## config.mk

```make
export PLATFORM = ihp-sg13g2
export DESIGN_NAME = pwm_meter
export DESIGN_NICKNAME = d
export VERILOG_FILES = /design/src/rtl/pwm_pkg.sv /design/src/rtl/pwm_in_cond.sv /design/src/rtl/pwm_meter.sv
export SDC_FILE = /design/constraint.sdc
export NUM_CORES = 1
export LEC_CHECK = 0
export ABC_AREA = 0
export BUFFER_PORTS_ARGS = -buffer_cell sg13g2_buf_4
export CELL_PAD_IN_SITES_DETAIL_PLACEMENT = 1
export CELL_PAD_IN_SITES_GLOBAL_PLACEMENT = 1
export CORE_MARGIN = 17
export CORE_UTILIZATION = 43
export DETAILED_ROUTE_END_ITERATION = 8
export GPL_TIMING_DRIVEN = 0
export HOLD_SLACK_MARGIN = 0.08
export PLACE_DENSITY_LB_ADDON = 0.1
export SYNTH_ARGS = -nofsm -noshare
export SYNTH_HDL_FRONTEND = slang
export SYNTH_SLANG_ARGS = --single-unit
```

## constraint.sdc

```tcl
create_clock -name clk -period 1.2 [get_ports clk]
set_clock_uncertainty 0.05 [all_clocks]
set_input_delay 0.06 -clock clk [delete_from_list [all_inputs] [get_ports clk]]
set_output_delay 0.06 -clock clk [all_outputs]
set_load 0.01 [all_outputs]
```

## src/rtl/pwm_pkg.sv

```systemverilog
// Shared PWM definitions: default counter width and the meter FSM state encoding.
package pwm_pkg;

    localparam int PWM_CNT_W = 20;

    typedef enum logic [0:0] {
        ST_IDLE    = 1'b0,
        ST_MEASURE = 1'b1
    } meter_state_t;

endpackage

```

## src/rtl/pwm_in_cond.sv

```systemverilog
// PWM input conditioning: 2-FF synchronizer followed by an optional glitch filter.
// The filter is compiled in when PWM_METER_FILTER_EN is defined.
module pwm_in_cond #(
    parameter int FILT_LEN = 3
) (
    input  logic clk,
    input  logic rst_n,
    input  logic pwm_in,
    output logic sig
);

`ifdef PWM_METER_FILTER_EN
    localparam bit FILTER_ON = 1'b1;
`else
    localparam bit FILTER_ON = 1'b0;
`endif

    logic [1:0] sync_r;

    // Two-stage synchronizer for the asynchronous PWM input.
    always_ff @(posedge clk or negedge rst_n) begin
        if (!rst_n) begin
            sync_r <= 2'b00;
        end else begin
            sync_r <= {sync_r[0], pwm_in};
        end
    end

    if (FILTER_ON && (FILT_LEN > 0)) begin : g_filt
        localparam int FW = $clog2(FILT_LEN + 1);
        logic [FW-1:0] filt_cnt_r;
        logic          sig_r;

        // Accept a new level only after it has held for FILT_LEN consecutive cycles.
        always_ff @(posedge clk or negedge rst_n) begin
            if (!rst_n) begin
                filt_cnt_r <= '0;
                sig_r      <= 1'b0;
            end else if (sync_r[1] == sig_r) begin
                filt_cnt_r <= '0;
            end else if (filt_cnt_r == FW'(FILT_LEN - 1)) begin
                filt_cnt_r <= '0;
                sig_r      <= sync_r[1];
            end else begin
                filt_cnt_r <= filt_cnt_r + FW'(1);
            end
        end

        assign sig = sig_r;
    end else begin : g_pass
        assign sig = sync_r[1];
    end

endmodule

```

## src/rtl/pwm_meter.sv

```systemverilog
// PWM capture: measures period and high time between rising edges, flags a stalled input.
// Optional glitch filter in pwm_in_cond is enabled by defining PWM_METER_FILTER_EN.
module pwm_meter
    import pwm_pkg::*;
#(
    parameter int CNT_W    = PWM_CNT_W,
    parameter int TIMEOUT  = 999_999,
    parameter int FILT_LEN = 3
) (
    input  logic             clk,
    input  logic             rst_n,
    input  logic             pwm_in,
    output logic [CNT_W-1:0] period,
    output logic [CNT_W-1:0] high,
    output logic             meas_valid,
    output logic             timeout,
    output logic             level
);

    logic             sig_s;
    logic             sig_d_r;
    logic             rise_s;
    meter_state_t     state_r,    state_nx_s;
    logic [CNT_W-1:0] per_cnt_r,  per_cnt_nx_s;
    logic [CNT_W-1:0] hi_cnt_r,   hi_cnt_nx_s;
    logic [CNT_W-1:0] period_r,   period_nx_s;
    logic [CNT_W-1:0] high_r,     high_nx_s;
    logic             valid_r,    valid_nx_s;
    logic             timeout_r,  timeout_nx_s;
    logic             level_r;

    pwm_in_cond #(
        .FILT_LEN (FILT_LEN)
    ) u_cond (
        .clk    (clk),
        .rst_n  (rst_n),
        .pwm_in (pwm_in),
        .sig    (sig_s)
    );

    assign rise_s = sig_s & ~sig_d_r;

    // Next-state, counter and result logic; the first rise after IDLE only arms the counters.
    always_comb begin
        state_nx_s   = state_r;
        per_cnt_nx_s = per_cnt_r;
        hi_cnt_nx_s  = hi_cnt_r;
        period_nx_s  = period_r;
        high_nx_s    = high_r;
        valid_nx_s   = 1'b0;
        timeout_nx_s = timeout_r;
        case (state_r)
            ST_IDLE: begin
                if (rise_s) begin
                    per_cnt_nx_s = CNT_W'(1);
                    hi_cnt_nx_s  = CNT_W'(1);
                    timeout_nx_s = 1'b0;
                    state_nx_s   = ST_MEASURE;
                end else begin
                    state_nx_s   = ST_IDLE;
                end
            end
            ST_MEASURE: begin
                // A rise on the TIMEOUT cycle is still a valid measurement.
                if (rise_s) begin
                    period_nx_s  = per_cnt_r;
                    high_nx_s    = hi_cnt_r;
                    valid_nx_s   = 1'b1;
                    per_cnt_nx_s = CNT_W'(1);
                    hi_cnt_nx_s  = CNT_W'(1);
                end else if (per_cnt_r == CNT_W'(TIMEOUT)) begin
                    timeout_nx_s = 1'b1;
                    state_nx_s   = ST_IDLE;
                end else begin
                    per_cnt_nx_s = per_cnt_r + CNT_W'(1);
                    hi_cnt_nx_s  = hi_cnt_r + CNT_W'(sig_s);
                end
            end
            default: begin
                state_nx_s = ST_IDLE;
            end
        endcase
    end

    // State, counters and registered outputs.
    always_ff @(posedge clk or negedge rst_n) begin
        if (!rst_n) begin
            state_r   <= ST_IDLE;
            sig_d_r   <= 1'b0;
            per_cnt_r <= '0;
            hi_cnt_r  <= '0;
            period_r  <= '0;
            high_r    <= '0;
            valid_r   <= 1'b0;
            timeout_r <= 1'b0;
            level_r   <= 1'b0;
        end else begin
            state_r   <= state_nx_s;
            sig_d_r   <= sig_s;
            per_cnt_r <= per_cnt_nx_s;
            hi_cnt_r  <= hi_cnt_nx_s;
            period_r  <= period_nx_s;
            high_r    <= high_nx_s;
            valid_r   <= valid_nx_s;
            timeout_r <= timeout_nx_s;
            level_r   <= sig_s;
        end
    end

    assign period     = period_r;
    assign high       = high_r;
    assign meas_valid = valid_r;
    assign timeout    = timeout_r;
    assign level      = level_r;

endmodule
```

## ihp-sg13g2_excerpts/config.mk

```make
# Excerpt of ihp-sg13g2/config.mk
# A value set with ?= is a default, which the design's own settings replace.
export DONT_USE_CELLS += \
sg13g2_lgcp_1 \
sg13g2_sighold \
sg13g2_slgcp_1 \
sg13g2_dfrbp_2
export IO_PLACER_V ?= Metal2
export IO_PLACER_H ?= Metal3
export MIN_ROUTING_LAYER    ?= Metal2
export MAX_ROUTING_LAYER    ?= Metal5
```

## ihp-sg13g2_excerpts/tech.lef

```lef
# Excerpt of ihp-sg13g2/lef/sg13g2_tech.lef
LAYER Metal2
  TYPE ROUTING ;
  DIRECTION VERTICAL ;
  PITCH 0.48 ;
  WIDTH 0.20 ;
END Metal2
LAYER Metal3
  TYPE ROUTING ;
  DIRECTION HORIZONTAL ;
  PITCH 0.42 ;
  WIDTH 0.20 ;
END Metal3
LAYER Metal4
  TYPE ROUTING ;
  DIRECTION VERTICAL ;
  PITCH 0.48 ;
  WIDTH 0.20 ;
END Metal4
LAYER Metal5
  TYPE ROUTING ;
  DIRECTION HORIZONTAL ;
  PITCH 0.42 ;
  WIDTH 0.20 ;
END Metal5
# Excerpt of ihp-sg13g2/lef/sg13g2_stdcell.lef
SITE CoreSite
  CLASS CORE ;
  SIZE 0.48 BY 3.78 ;
END CoreSite
```

## ihp-sg13g2_excerpts/setRC.tcl

```tcl
# Excerpt of ihp-sg13g2/setRC.tcl
# kohm/um and pF/um, for estimates until the routed wires are extracted.
set_layer_rc -layer Metal2 -resistance 2.53519E-03 -capacitance 1.69121E-04
set_layer_rc -layer Metal3 -resistance 1.54329E-03 -capacitance 1.82832E-04
set_layer_rc -layer Metal4 -resistance 6.31424E-04 -capacitance 1.66454E-04
set_layer_rc -layer Metal5 -resistance 6.84051E-04 -capacitance 8.57431E-05
set_wire_rc -signal -resistance 2.07259E-03 -capacitance 1.73072E-04
set_wire_rc -clock -resistance 2.48603E-03 -capacitance 1.44812E-04
```

## ihp-sg13g2_excerpts/cells.lib

```liberty
/* An excerpt, not the whole library; the values are those that the flow read. Cells: for some kinds
   of gate, the type with the most instances after synthesis (run 1). It also covers part of the
   worst setup path after layout (run 1). Delay tables are given for some arcs of that path. Of an
   arc's conditions, only those that set its delay on the path are kept. The other tables are
   samples, cut to their first index points. Everything else is left out. */
/* ihp-sg13g2/lib/sg13g2_stdcell_typ_1p20V_25C.lib */
library (sg13g2_stdcell_typ_1p20V_25C) {
  delay_model : table_lookup;
  capacitive_load_unit (1,pf);
  leakage_power_unit : "1pW";
  time_unit : "1ns";
  voltage_unit : "1V";
  input_threshold_pct_fall : 50;
  input_threshold_pct_rise : 50;
  nom_temperature : 25;
  nom_voltage : 1.2;
  output_threshold_pct_fall : 50;
  output_threshold_pct_rise : 50;
  slew_lower_threshold_pct_fall : 20;
  slew_lower_threshold_pct_rise : 20;
  slew_upper_threshold_pct_fall : 80;
  slew_upper_threshold_pct_rise : 80;
  operating_conditions (sg13g2_stdcell_typ_1p20V_25C) {
    process : 1;
    temperature : 25;
    voltage : 1.2;
  }
  power_lut_template (POWER_7x7ds1) {
    variable_1 : input_transition_time;
    variable_2 : total_output_net_capacitance;
  }
  lu_table_template (TIMING_DELAY_7x7ds1) {
    variable_1 : input_net_transition;
    variable_2 : total_output_net_capacitance;
  }
  power_lut_template (passive_POWER_7x1ds1) {
    variable_1 : input_transition_time;
  }
  cell (sg13g2_buf_4) {
    area : 14.5152;
    pin (X) {
      direction : "output";
      function : "A";
      timing () {
        related_pin : "A";
        timing_sense : positive_unate;
        timing_type : combinational;
        cell_fall (TIMING_DELAY_7x7ds1) {
          index_1 ("0.0186, 0.0966, 0.174, 0.3294, 0.6408, 1.263, 2.5074");
          index_2 ("0.001, 0.0936, 0.156, 0.2592, 0.432, 0.72, 1.2");
          values ( \
            "0.0624446, 0.126646, 0.162059, 0.219971, 0.3164, 0.47678, 0.744084", \
            "0.0998451, 0.165055, 0.200625, 0.258456, 0.354944, 0.515315, 0.782426", \
            "0.124525, 0.191821, 0.227359, 0.285247, 0.381483, 0.541902, 0.809068", \
            "0.159644, 0.231784, 0.267445, 0.325087, 0.421314, 0.581694, 0.848629", \
            "0.206049, 0.287523, 0.324136, 0.381138, 0.476863, 0.636349, 0.903047", \
            "0.260422, 0.356317, 0.393672, 0.451581, 0.546171, 0.704788, 0.970741", \
            "0.316414, 0.433542, 0.476436, 0.536923, 0.632485, 0.792146, 1.05667" \
          );
        }
      }
    }
    pin (A) {
      direction : "input";
      capacitance : 0.00370215;
      rise_capacitance : 0.0038592;
      fall_capacitance : 0.00354511;
    }
  }
  cell (sg13g2_dfrbpq_1) {
    area : 48.9888;
    cell_leakage_power : 510.516;
    pin (Q) {
      direction : "output";
      function : "IQ";
    }
    pin (CLK) {
      direction : "input";
      capacitance : 0.00276968;
      rise_capacitance : 0.00296935;
      fall_capacitance : 0.00253673;
      internal_power () {
        rise_power (passive_POWER_7x1ds1) {
          index_1 ("0.0186, 0.0966");
          values ( \
            "0.0110468, 0.0106605" \
          );
        }
      }
    }
    pin (D) {
      direction : "input";
      capacitance : 0.00141962;
      rise_capacitance : 0.00140953;
      fall_capacitance : 0.00142972;
    }
    pin (RESET_B) {
      direction : "input";
      capacitance : 0.00508666;
      rise_capacitance : 0.00509659;
      fall_capacitance : 0.00507838;
    }
    ff (IQ,IQN) {
      clear : "RESET_B'";
      clocked_on : "CLK";
      next_state : "D";
    }
  }
  cell (sg13g2_dfrbpq_2) {
    area : 50.8032;
    pin (Q) {
      direction : "output";
      function : "IQ";
      timing () {
        related_pin : "CLK";
        timing_sense : non_unate;
        timing_type : rising_edge;
        cell_rise (TIMING_DELAY_7x7ds1) {
          index_1 ("0.0186, 0.0966, 0.174, 0.3294, 0.6408, 1.263, 2.5074");
          index_2 ("0.001, 0.0468, 0.078, 0.1296, 0.216, 0.36, 0.6");
          values ( \
            "0.167479, 0.239245, 0.282804, 0.354412, 0.474129, 0.673521, 1.006", \
            "0.205028, 0.276785, 0.320311, 0.392013, 0.511729, 0.711206, 1.04357", \
            "0.230715, 0.302456, 0.345941, 0.417511, 0.537241, 0.736556, 1.0695", \
            "0.269105, 0.340814, 0.384362, 0.455974, 0.575667, 0.774967, 1.10725", \
            "0.3243, 0.396061, 0.439583, 0.511148, 0.630938, 0.830225, 1.16242", \
            "0.400433, 0.47233, 0.515871, 0.587529, 0.707205, 0.906748, 1.23883", \
            "0.502744, 0.575123, 0.618683, 0.690349, 0.810033, 1.00941, 1.34157" \
          );
        }
      }
    }
    pin (CLK) {
      direction : "input";
      capacitance : 0.00277906;
      rise_capacitance : 0.00297907;
      fall_capacitance : 0.00254571;
    }
    pin (D) {
      direction : "input";
      capacitance : 0.00142328;
      rise_capacitance : 0.00141333;
      fall_capacitance : 0.00143324;
    }
    pin (RESET_B) {
      direction : "input";
      capacitance : 0.00513072;
      rise_capacitance : 0.00514108;
      fall_capacitance : 0.00512209;
    }
    ff (IQ,IQN) {
      clear : "RESET_B'";
      clocked_on : "CLK";
      next_state : "D";
    }
  }
  cell (sg13g2_mux2_1) {
    area : 18.144;
    cell_leakage_power : 246.339;
    pin (X) {
      direction : "output";
      function : "(!S*A0)+(S*A1)";
      timing () {
        related_pin : "S";
        timing_sense : negative_unate;
        timing_type : combinational;
        when : "(A0 * !A1)";
        cell_rise (TIMING_DELAY_7x7ds1) {
          index_1 ("0.0186, 0.0966, 0.174, 0.3294, 0.6408, 1.263, 2.5074");
          index_2 ("0.001, 0.0234, 0.039, 0.0648, 0.108, 0.18, 0.3");
          values ( \
            "0.115562, 0.184804, 0.228487, 0.300162, 0.420002, 0.619189, 0.950864", \
            "0.148863, 0.218209, 0.261906, 0.333675, 0.453421, 0.652689, 0.984593", \
            "0.169573, 0.238893, 0.282511, 0.354227, 0.473924, 0.673092, 1.00505", \
            "0.198968, 0.268352, 0.312032, 0.383808, 0.503451, 0.702602, 1.03451", \
            "0.239616, 0.309238, 0.352924, 0.424786, 0.544443, 0.743686, 1.07545", \
            "0.291374, 0.361519, 0.405289, 0.477068, 0.596893, 0.796155, 1.12786", \
            "0.354329, 0.426147, 0.46997, 0.541779, 0.661602, 0.861093, 1.19323" \
          );
        }
      }
      internal_power () {
        related_pin : "S";
        rise_power (POWER_7x7ds1) {
          index_1 ("0.0186, 0.0966, 0.174");
          index_2 ("0.001, 0.0234, 0.039");
          values ( \
            "0.00907677, 0.00945737, 0.00948487", \
            "0.00898543, 0.00934673, 0.00940513", \
            "0.00895423, 0.00924473, 0.00930633" \
          );
        }
      }
    }
    pin (A0) {
      direction : "input";
      capacitance : 0.00278055;
      rise_capacitance : 0.00282301;
      fall_capacitance : 0.00273808;
    }
    pin (A1) {
      direction : "input";
      capacitance : 0.00288461;
      rise_capacitance : 0.0029269;
      fall_capacitance : 0.00284232;
    }
    pin (S) {
      direction : "input";
      capacitance : 0.00505031;
      rise_capacitance : 0.00509659;
      fall_capacitance : 0.00500403;
    }
  }
  cell (sg13g2_nor2_1) {
    area : 7.2576;
    cell_leakage_power : 82.9235;
    pin (Y) {
      direction : "output";
      function : "!(A+B)";
    }
    pin (A) {
      direction : "input";
      capacitance : 0.00304068;
      rise_capacitance : 0.00301218;
      fall_capacitance : 0.00306918;
    }
    pin (B) {
      direction : "input";
      capacitance : 0.00291906;
      rise_capacitance : 0.00299277;
      fall_capacitance : 0.00284534;
    }
  }
}
```

Yosys cells after proc, flatten, opt, wreduce, memory -nomap -nowiden:

Index checks and enable logic that the tools add are counted.

* input port bits: 3
* ROM bits: 0
* logic and storage cells: 38
* memory bits (writable): 0
* output and inout port bits: 43
* memories: 0
* bits in latches: 0
* bits in registers: 86

* shift operators: 0
* multiplexer cells: 16
* equal/unequal tests: 5
* order comparisons: 0
* reduce and logical (&&, ||, !) cells: 3
* multiply operators: 0
* bitwise gates (word level): 3
* $add $sub $neg: 2
* divide/modulo/power cells: 0

Operator list (number)
* 20-bit two-way mux: 5
* 20-bit one-hot mux with 2 select lines: 2
* 20-bit by 1-bit adder with 20-bit output: 1
* 20-bit by 1-bit adder with 20-bit output, second input constant: 1
* 20-bit == test, second input constant: 1
* 1-bit two-way mux: 7
* 2-bit != test, second input constant: 2
* 1-bit one-hot mux with 2 select lines: 2
* 2-bit AND reduction: 2
* 3-bit != test, second input constant: 1
* 3-bit AND reduction: 1
* 2-bit by 1-bit != test with 1-bit output, second input constant: 1
* 1-bit NOT: 2
* 1-bit AND: 1

Depth between registers and ports, before layout:

Gate-level depths: netlist (run 1).

* word-level depth: 4
* depth in mapped cells: 7
* depth with buffers taken out: 5

Cells and area by module:

A second synthesis (run 1) with hierarchy kept.

* cells, all modules: 347
* area, all modules: 7047.1 µm²

By module, submodules not included
* pwm_meter: sequential area each 4115.1 µm², cells each 345, instances 1, area each 6949.2 µm²
* pwm_in_cond: sequential area each 98.0 µm², cells each 2, instances 1, area each 98.0 µm²

Least setup slack after synthesis (run 1):

Ideal clock, no wire load.

* kind: register to register
* start: register hi_cnt_r[4]
* end: register hi_cnt_r[14]
* period minus slack after synthesis: 1.216 ns
* path buffers: 0
* slack: -0.016 ns
* arrival: 1.039 ns
* stages on the path, launching flop included: 6
* path through: dfrbpq_1 -> nand4_1 -> nor4_2 -> nand4_1 -> or4_1 -> o21ai_1

* cells in the longest elaborated chain, start to end: 4

RTL lines
* from (decl): line pwm_meter.sv:25 `logic [CNT_W-1:0] hi_cnt_r, hi_cnt_nx_s;`
* from (signal assigned): line pwm_meter.sv:101 `hi_cnt_r <= hi_cnt_nx_s;`
* 20-bit by 1-bit adder with 20-bit output: line pwm_meter.sv:76 `hi_cnt_nx_s = hi_cnt_r + CNT_W'(sig_s);`
* 20-bit two-way mux: line pwm_meter.sv:71 `end else if (per_cnt_r == CNT_W'(TIMEOUT)) begin`
* 20-bit two-way mux: line pwm_meter.sv:65 `if (rise_s) begin`
* 20-bit one-hot mux with 2 select lines: line pwm_meter.sv:52 `case (state_r)`

Every way passes these cells. The select of a mux whose other input is x is not followed.
A chain may end at the register's enable or synchronous reset.

Worst setup path in the final report (run 1):

* start: register hi_cnt_r[4]
* end: register hi_cnt_r[12]

The elaborated chain is that of the path after synthesis.

Use of the excerpt's cells after synthesis (run 1):

Cells by type
* dfrbpq_1: number 86, total area 4213.0 µm²
* mux2_1: number 45, total area 816.5 µm²
* nor2_1: number 37, total area 268.5 µm²
* other types (25): number 187, total area 1881.5 µm²
* all cells: number 355, total area 7179.6 µm²

Cell delays on the worst setup path of the routed design (run 1):

With extracted wires. A load is pins plus wire; the timer also models wire resistance, so a delay can differ from the table's value at that load.

* kind: register to register
* launch clock arrival: 0.3376 ns

Arcs
* dfrbpq_2: pins CLK -> Q, transitions rise -> rise, input wire delay 0.0000 ns, slew at the input 0.0339 ns, load capacitance 0.0139 pF, cell delay 0.1951 ns, output arrival 0.5327 ns
* nand4_1: pins C -> Y, transitions rise -> fall, input wire delay 0.0002 ns, slew at the input 0.0416 ns, load capacitance 0.0073 pF, cell delay 0.1374 ns, output arrival 0.6703 ns
* buf_4: pins A -> X, transitions fall -> fall, input wire delay 0.0001 ns, slew at the input 0.1142 ns, load capacitance 0.0234 pF, cell delay 0.1212 ns, output arrival 0.7915 ns
* buf_1: pins A -> X, transitions fall -> fall, input wire delay 0.0004 ns, slew at the input 0.0346 ns, load capacitance 0.0080 pF, cell delay 0.0767 ns, output arrival 0.8686 ns
* buf_1: pins A -> X, transitions fall -> fall, input wire delay 0.0000 ns, slew at the input 0.0340 ns, load capacitance 0.0055 pF, cell delay 0.0702 ns, output arrival 0.9388 ns
* nor4_1: pins C -> Y, transitions fall -> rise, input wire delay 0.0000 ns, slew at the input 0.0268 ns, load capacitance 0.0082 pF, cell delay 0.1866 ns, output arrival 1.1255 ns
* nand4_1: pins B -> Y, transitions rise -> fall, input wire delay 0.0001 ns, slew at the input 0.2049 ns, load capacitance 0.0065 pF, cell delay 0.1707 ns, output arrival 1.2962 ns
* mux2_1: pins S -> X, transitions fall -> rise, input wire delay 0.0001 ns, slew at the input 0.1314 ns, load capacitance 0.0021 pF, cell delay 0.1615 ns, output arrival 1.4578 ns

* arrival: 1.4578 ns
* data required time: 1.3763 ns
* slack: -0.0815 ns

==> results of run 1 <==
-- flip-flops by register name, summed over array words and instances, names as in the netlist --
name / flops
meas_valid: 1
level: 1
timeout: 1
u_cond.sync_r: 2
high: 20
state_r: 1
period: 20
per_cnt_r: 20
hi_cnt_r: 20
-- cell type report --
cell class / count / area share [%]
buffer: 18 / 2.46
sequential: 86 / 44.1
clock inverter: 10 / 0.563
timing repair buffer: 159 / 18.9
inverter: 6 / 0.338
multi-input combinational: 243 / 29.6
clock buffer: 17 / 4.05
-- cells in the mapped netlist, types with 7 or more instances --
master / number / area [sq um]
a21oi_1: 11 / 99.8
and2_1: 16 / 145
and3_1: 9 / 114
buf_1: 15 / 109
dfrbpq_1: 86 / 4210
mux2_1: 45 / 816
nand2_1: 20 / 145
nand3_1: 16 / 145
nand4_1: 15 / 163
nor2_1: 37 / 269
o21ai_1: 23 / 209
or4_1: 8 / 116
xor2_1: 7 / 102
-- worst min path at each step --
stage / slack [ns] / cells after the start / endpoint / startpoint
detailed placement: 0.10 / 1 / u_cond.sync_r[0] / pwm_in
CTS: 0.12 / 2 / u_cond.sync_r[0] / pwm_in
global route: 0.12 / 2 / u_cond.sync_r[0] / pwm_in
floorplan: 0.04 / 0 / u_cond.sync_r[0] / pwm_in
global placement: 0.10 / 1 / u_cond.sync_r[0] / pwm_in
finish: 0.14 / 2 / u_cond.sync_r[0] / pwm_in
-- power groups by stage --
stage | Combinational, mW | Clock (mW) | Sequential, mW
after detailed placement | 0.421 | 0 | 4.21
after CTS | 0.468 | 1.84 | 4.17
after floorplan | 0.192 | 0 | 4.20
after global placement | 0.388 | 0 | 4.21
final | 0.516 | 1.80 | 4.17
after global routing | 0.565 | 1.96 | 4.18
-- layout by cell type (no fill, tap or decap), types with 5 or more instances in the layout --
master | netlist | layout
or4_1 | 8 | 8
nand3_1 | 16 | 16
nand2_1 | 20 | 19
buf_8 | 0 | 32
inv_1 | 6 | 16
xnor2_1 | 5 | 5
a21oi_1 | 11 | 10
nand2b_1 | 5 | 5
and3_1 | 9 | 8
dfrbpq_1 | 86 | 61
dfrbpq_2 | 0 | 25
and2_1 | 16 | 16
buf_2 | 5 | 17
or3_1 | 6 | 6
o21ai_1 | 23 | 23
nor4_2 | 3 | 5
nor2_2 | 0 | 6
buf_1 | 15 | 90
nand4_1 | 15 | 15
xor2_1 | 7 | 7
nor2_1 | 37 | 31
buf_4 | 0 | 51
mux2_1 | 45 | 45
-- cell families (layout without fill, tap and decap cells) --
| family | Yosys count | count (layout) | share of synthesized area [%] |
|---|---|---|---|
| multiplexers | 46 | 46 | 11.7 |
| AND/OR/NAND/NOR | 151 | 151 | 20.3 |
| flip-flops | 86 | 86 | 58.7 |
| XOR/XNOR | 12 | 12 | 2.43 |
| buffers and inverters | 26 | 210 | 2.60 |
| AO/OA/AOI/OAI | 34 | 34 | 4.30 |
-- worst register-to-register path, delay by kind of cell, from the launching register on --
kind / cells / stage delay, ns
buf+inv: 3 / 0.27
flops: 1 / 0.20
mux: 1 / 0.16
simple gates: 3 / 0.50
-- layer usage --
metal	global-route usage (%)	part of all wire, %	routed length, um
Metal5	0	0	0
Metal4	0	1.4	218
Metal3	11.8	40	6440
Metal2	22.1	59	9430
-- timing repair --
item | CTS | global route
pin swaps | 22 | 31
gates resized for setup | 75 | 24
hold endpoints to repair | 1 | 0
setup buffers | 48 | 42
setup endpoints to repair | 71 | 67
hold buffers | 1 | 0
gates cloned | 0 | 0
==> run metrics, run 1 <==
CP max FO 4; final setup fails 28; worst hold path type input pin to flop; max-fanout violation count 1; num rows 33; relative slew slack 90.5%; Slowest cell on crit path dfrbpq_2; Skew-Pair Late Insertion Delay 0.34 ns; TritonCTS clock tree built; register bit count reported by yosys 86; # port buffers 45; vias per inst 6.17; sequential share of the synthesized area 58.7%; final instance area 9670 sq um; final worst slack -0.0815 ns; reg2reg start hi_cnt_r[4]; critical path startpoint hi_cnt_r[4]; fin util 60.2%; Top delay family on crit path simple AND/OR/NAND/NOR gates; R2R Path End hi_cnt_r[12]; max frequency 780 MHz; pin count of the biggest net entering global routing 17; well tap count 0; crit path to hi_cnt_r[12]; clock transition at the registers of the reported paths 0.04 ns; CP arrival 1.46 ns; failing checks max-fanout violations, negative setup slack; NetSw 1.09 mW; CORE AREA 16000 sq um; first-pass GRT wire length 24.4 mm; Detailed Route WL 16.1 mm; initial antenna violation count 0; DRT Pass-1 Iters 5; worst slew pin tran 0.239 ns; Total Routing Usage GR 8.20%; Reg power frac 64.3%; Max-Cap Viols 0; post-layout power 6.48 mW; area of the multi-input gates 2860 sq um; Die ar. 26600 sq um; combinational power share 8.0%; Worst Hold Slack 0.136 ns; slowest stage delay, CP 0.20 ns; run status finished, violations left; switch share 16.8%; Cell Area, Synth 7180 sq um; Tmin final 1.28 ns; Placed Instances 432; Post-route DRC 0; area grow syn2layout 34.6%; WP depth 7; vias in the first global route 3491; Int Power 5.39 mW; register area 4260 sq um; Synth Instances 355; I/O pins 46; Max clock buf depth 2; DP Wirelength 10.6 mm; Vias 3328; starting density of the core 44.7%; type of origin of the critical path flop; Mapped Avg Cell Area 20.2 sq um; Fin. Hold Viols 0; critical-path cell list nand4_1 > buf_4 > buf_1 > buf_1 > nor4_1 > nand4_1 > mux2_1; Pwr Density 671 nW/um^2; share of layout cells above drive strength 1 27.8%; critical path endpoint category flop; cell leakage power 422 nW; Tcrit/Tclk final 107%; Worst IR Drop VDD 5670 uV; antenna viol nets, final 0; Pins Over Slew Limit 0; pre-CTS WS -0.542 ns; final setup TNS -1.47 ns; Die Y 163 um; routability cong. 0.464; Chip Width 163 um; distinct cell type count after synthesis 28; clock power share 27.7%; antenna cells 0; RSZ-0062 raised after global routing yes; synth warn 1; fill cell count 981; kind of critical path flop to flop; Sink Count 86; Overflow after GRT 0; CTS root buffer buf_4; top_reg_cell synth dfrbpq_1; non-filler instance count after layout 539; reg2reg path depth 7; CP Data Required Time 1.38 ns; WL/cell 29.9 um; area post-placement 8070 sq um; Net Count, Synth 358; final net count 534; worst path bufs/invs 3; number of H-tree levels 4; Iter 0 DRT Violations 175; reg-to-reg slack, setup -0.08 ns; Num CTS Buffers 17
Power figures use the tool's default switching activity.
==> run 2, diff against run 1 <==
Settings changed: SKIP_CTS_REPAIR_TIMING from default to 1.
==> run metrics, run 2 (synthesized netlist as in run 1, its figures left out) <==
run status finished, violations left; failing checks max-fanout violations, negative setup slack; highest metal used Metal4; CP Data Required Time 1.37 ns (about the same); commonest non-fill, non-tap cell in the layout dfrbpq_1; Metal4 routed WL 213 um (-2.3%); vias per inst 6.25 (+1.2%); DP Wirelength 10.6 mm (unchanged); final worst slack -0.138 ns (-0.0569 ns); final setup fails 26 (-7.1%); Overflow after GRT 0 (unchanged); num rows 33 (unchanged); # port buffers 45 (unchanged); Max clock buf depth 2 (unchanged); I/O pins 46 (unchanged); area grow syn2layout 31.1%; Max-Cap Viols 0 (unchanged); final net count 497 (-6.9%); initial antenna violation count 0 (unchanged); Total Routing Usage GR 7.55% (-0.65 points); clock transition at the registers of the reported paths 0.03 ns (about the same); pin count of the biggest net entering global routing 17 (unchanged); reg2reg path depth 8 (+1); switch share 16.8% (-0.038 points); critical path endpoint category flop; final instance area 9410 sq um (-2.6%); Die ar. 26600 sq um (unchanged); reg2reg start hi_cnt_r[3]; Sink Count 86 (unchanged); antenna cells 0 (unchanged); area post-placement 8070 sq um (unchanged); max frequency 747 MHz (-4.3%); Worst IR Drop VDD 6920 uV (+22%); Post-route DRC 0 (unchanged); TritonCTS clock tree built; Pins Over Slew Limit 0 (unchanged); Worst Hold Slack 0.140 ns (+0.00392 ns); starting density of the core 44.7% (unchanged); Min-Delay Endpoint u_cond.sync_r[0]; clock power share 27.9% (+0.2 points); well tap count 0 (unchanged); Detailed Route WL 15.0 mm (-6.6%); Vias 3138 (-5.7%); hold depth 2 (unchanged); RSZ-0062 raised after global routing yes; DRT Pass-1 Iters 4 (-1); Tmin final 1.34 ns (+0.0569 ns); Metal3 Routed Length 6.15 mm (-4.5%); Chip Width 163 um (unchanged); relative slew slack 90.4% (about the same); most frequent cells in the layout dfrbpq_1, buf_4, buf_1, mux2_1, buf_8; CORE AREA 16000 sq um (unchanged); Tcrit/Tclk final 112% (+4.7 points); CP max FO 5 (+1); Reg power frac 64.7% (+0.4 points); Fin. Hold Viols 0 (unchanged); worst slew pin tran 0.240 ns (+0.00151 ns); Num CTS Buffers 17 (unchanged); kind of critical path flop to flop; vias in the first global route 3234 (-7.4%); NetSw 1.09 mW (-0.42%); Routed Metal2 length 8.67 mm (-8.1%); worst hold path type input pin to flop; CTS root buffer buf_4; Pwr Density 687 nW/um^2 (+2.5%); Skew-Pair Late Insertion Delay 0.34 ns (about the same); Hold Path Origin pwm_in; Die Y 163 um (unchanged); share of layout cells above drive strength 1 29.9% (+2.1 points); WL/cell 29.9 um (+0.30%); R2R Path End hi_cnt_r[19]; number of H-tree levels 4 (unchanged); Int Power 5.38 mW (-0.15%); combinational power share 7.5% (-0.5 points); first-pass GRT wire length 22.5 mm (-7.9%); max-fanout violation count 1 (unchanged); antenna viol nets, final 0 (unchanged); type of origin of the critical path flop; routability cong. 0.464 (unchanged); cell leakage power 438 nW (+3.8%); CP arrival 1.51 ns (+0.05 ns); Iter 0 DRT Violations 167 (-4.6%); reg-to-reg slack, setup -0.14 ns (-0.06 ns)
## run 2: power by group through the flow
stage                     logic, mW  clock network (mW)  registers (mW)
after CTS                     0.426                1.84            4.17
final                         0.482                1.80            4.19
after detailed placement      0.421                   0            4.21
after floorplan               0.192                   0            4.20
after global placement        0.388                   0            4.21
after global routing          0.527                1.96            4.20
## run 2: metal layers
metal	up-vias	GRT usage [%]
Metal1	1605	-
Metal2	1492	20.0
Metal3	41	11.2
Metal4	0	0
Metal5	-	0
## run 2: how the worst max path moves through the flow
stage | start | endpoint | slack (ns) | cells after the start
after floorplan | hi_cnt_r[2] | hi_cnt_r[19] | 0.004 | 5
after global placement | per_cnt_r[1] | hi_cnt_r[17] | -0.37 | 6
after detailed placement | u_cond.sync_r[1] | per_cnt_r[16] | -0.54 | 8
after CTS | u_cond.sync_r[1] | per_cnt_r[16] | -0.58 | 8
after global routing | hi_cnt_r[4] | hi_cnt_r[16] | -0.21 | 7
final | hi_cnt_r[3] | hi_cnt_r[19] | -0.14 | 8
## run 2: area by class of cell
cell class	instances	area, sq um
buffer	18	249
clock buffer	17	392
clock inverter	10	54.4
fill	983	6630
inverter	6	32.7
multi-input combinational	243	2870
sequential	86	4260
timing repair buffer	122	1550
## run 2: metrics by stage
step / power (mW) / cells / TNS (ns) / utilization (%) / setup slack [ns]
after floorplan: 4.39 / 355 / 0 / - / 0.00384
after global placement: 4.59 / 400 / -12.44 / 48.8 / -0.375
after detailed placement: 4.63 / 432 / -24.27 / 50.3 / -0.542
after CTS: 6.43 / 459 / -25.61 / 53.0 / -0.581
after global routing: 6.68 / 502 / -5.51 / 58.7 / -0.215
final: 6.47 / 502 / -1.35 / 58.7 / -0.138
## run 2: critical path: stages (launching register included)
cell and delay [ns]:
dfrbpq_2 0.21, nand4_1 0.12, buf_4 0.12, buf_2 0.08
nor4_2 0.17, nand4_1 0.15, buf_2 0.12, or3_1 0.14
a21oi_2 0.07
==> run 3, diff against run 2 <==
Settings changed: ABC_AREA 0 to 1, CORE_UTILIZATION 43 to 42.
==> run metrics, run 3 <==
I/O pins 46 (unchanged); pin count of the biggest net entering global routing 17 (unchanged); Cell Area, Synth 6720 sq um (-6.4%); Detailed Route WL 16.1 mm (+7.1%); synth warn 1 (unchanged); worst path bufs/invs 3 (unchanged); Skew-Pair Late Insertion Delay 0.34 ns (about the same); reg2reg start per_cnt_r[0]; Num CTS Buffers 17 (unchanged); Tcrit/Tclk final 128% (+17 points); Fin. Hold Viols 0 (unchanged); area grow syn2layout 44.6%; WL/cell 29.2 um (-2.6%); type of origin of the critical path flop; final setup fails 65 (+150%); GRT Metal3 Usage 12.0% (+0.77 points); starting density of the core 44.2% (-0.56 points); number of H-tree levels 4 (unchanged); RSZ-0062 raised after global routing yes; distinct cell type count after synthesis 23 (-18%); vias per inst 5.94 (-5.0%); R2R Path End hi_cnt_r[11]; top cells by area, synth dfrbpq_1, nor2_1, a21oi_1, inv_1, nand2_1; Pwr Density 725 nW/um^2 (+5.5%); Net Count, Synth 385 (+7.5%); CP arrival 1.70 ns (+0.19 ns); WP depth 13 (+5); final setup TNS -10.61 ns (-9.26 ns); critical path endpoint category flop; Worst IR Drop VDD 10600 uV (+53%); clock transition at the registers of the reported paths 0.04 ns (about the same); failing checks max-fanout violations, negative setup slack; antenna viol nets, final 0 (unchanged); most frequent cell after synthesis dfrbpq_1; Max-Cap Viols 0 (unchanged); Die Y 160 um (-1.7%); antenna cells 0 (unchanged); Total Routing Usage GR 7.35% (-0.20 points); top cell type by total area after synthesis dfrbpq_1; max frequency 649 MHz (-13%); routability cong. 0.480 (+3.6%); run status finished, violations left; CP max FO 8 (+3); Mapped Avg Cell Area 17.6 sq um (-13%); max-fanout violation count 1 (unchanged); Max clock buf depth 2 (unchanged); DRT Pass-1 Iters 4 (unchanged); Die ar. 25800 sq um (-3.3%); Iter 0 DRT Violations 158 (-5.4%); critical-path cell list nand2_2 > nor3_2 > nand2_2 > nor2_2 > buf_1 > nand2_2 > nand2_2 > nand2_2 > buf_2 > buf_8 > and2_1 > nor2_1 > nor3_2; CP Data Required Time 1.36 ns (about the same); Worst Hold Slack 0.142 ns (+0.00177 ns); Synth top area share 62.7% (+4.0 points); Pins Over Slew Limit 0 (unchanged); kind of critical path flop to flop; relative slew slack 89.5% (-0.88 points); register bit count reported by yosys 86 (unchanged); top_reg_cell synth dfrbpq_1; hold depth 2 (unchanged); final worst slack -0.340 ns (-0.201 ns); Metal4 Use GR 0.280% (+0.28 points); Tmin final 1.54 ns (+0.201 ns); num rows 32 (-3.0%); worst slew pin tran 0.262 ns (+0.0221 ns); DP Wirelength 10.1 mm (-4.2%); most used cell, CP nand2_2; Sink Count 86 (unchanged); commonest cells in the synthesized netlist dfrbpq_1, nor2_1, a21oi_1, inv_1, nand2_1; Slowest cell on crit path dfrbpq_2; Min-Delay Endpoint u_cond.sync_r[0]; well tap count 0 (unchanged); slowest stage delay, CP 0.20 ns (about the same); Overflow after GRT 0 (unchanged); Top delay family on crit path simple AND/OR/NAND/NOR gates; share of layout cells above drive strength 1 40.0% (+10 points); vias in the first global route 3242 (+0.25%); fill cell count 921 (-6.3%); Vias 3277 (+4.4%); commonest non-fill, non-tap cell in the layout buf_1; Hold Path Origin pwm_in; # port buffers 45 (unchanged); most frequent cells in the layout buf_1, dfrbpq_1, nor2_1, buf_4, inv_1; Synth Instances 382 (+7.6%); non-filler instance count after layout 552 (+10%); sequential share of the synthesized area 62.7% (+4.0 points); CORE AREA 15200 sq um (-5.2%); worst hold path type input pin to flop; first-pass GRT wire length 21.3 mm (-5.2%); reg2reg path depth 13 (+5); Metal2 GRT Util 17.8% (-2.2 points); CTS root buffer buf_4; final net count 542 (+9.1%); pre-CTS WS -0.695 ns (-0.153 ns); busiest grt layer Metal2; TritonCTS clock tree built; cell leakage power 368 nW (-16%); initial antenna violation count 0 (unchanged); Post-route DRC 0 (unchanged); reg-to-reg slack, setup -0.34 ns (-0.20 ns); Placed Instances 455 (+5.3%); post-layout power 7.05 mW (+8.9%); Chip Width 160 um (-1.7%)
[run 3: cell count changes after synthesis, sizes merged, moves of 14 or more]
| cell | previous run | this run |
|---|---|---|
| inv | 6 | 45 |
| nor2 | 37 | 73 |
| a21oi | 11 | 46 |
| mux2 | 46 | 7 |
| nor3 | 4 | 24 |
| nand2 | 21 | 35 |
[run 3: worst max path at each step]
stage                          start  slack, ns       endpoint
floorplan               per_cnt_r[1]      -0.03  per_cnt_r[18]
global placement    u_cond.sync_r[1]      -0.35     period[17]
detailed placement  u_cond.sync_r[1]      -0.70     period[11]
CTS                 u_cond.sync_r[1]      -0.73     period[11]
global route           per_cnt_r[19]      -0.44   hi_cnt_r[11]
finish                  per_cnt_r[0]      -0.34   hi_cnt_r[11]
[run 3: logic make-up after synthesis]
| logic type | after synthesis | share of synthesized area, % |
|---|---|---|
| flops | 86 | 62.7 |
| mux | 7 | 1.89 |
| compound gates | 63 | 8.88 |
| buf+inv | 58 | 5.21 |
| simple gates | 168 | 21.3 |
[run 3: metal layers]
layer / vias up / share of wire [%] / wire [um]
Metal3: 80 / 41 / 6670
Metal1: 1666 / - / -
Metal2: 1531 / 55 / 8800
Metal5: - / 0 / 0
Metal4: 0 / 3.9 / 633
[run 3: metrics by stage]
stage | utilization (%) | cell area [sq um]
detailed placement | 49.9 | 7590
global route | 63.9 | 9720
finish | 63.9 | 9720
global placement | 48.5 | 7380
floorplan | - | 6730
CTS | 53.1 | 8070
[run 3: power breakdown]
group | internal, mW | switching [mW] | total [mW]
combinational | 0.429 | 0.412 | 0.842
clock | 1.08 | 0.774 | 1.85
sequential | 4.23 | 0.120 | 4.35
total | 5.74 | 1.31 | 7.05
[run 3: worst reg2reg max path, stage by stage, from the launching register on]
cell	delay (ns)
dfrbpq_2	0.20
nand2_2	0.06
nor3_2	0.10
nand2_2	0.08
nor2_2	0.12
buf_1	0.11
nand2_2	0.06
nand2_2	0.06
nand2_2	0.12
buf_2	0.14
buf_8	0.10
and2_1	0.09
nor2_1	0.10
nor3_2	0.05
[run 3: final cells by class]
cell class,count,area [sq um],share of cell area [%]
Buffer,13,279,2.87
Sequential cell,86,4250,43.7
Timing Repair Buffer,138,1870,19.2
Multi-Input combinational cell,238,2520,25.9
Inverter,45,327,3.36
Clock inverter,10,54.4,0.560
Clock buffer,22,428,4.41
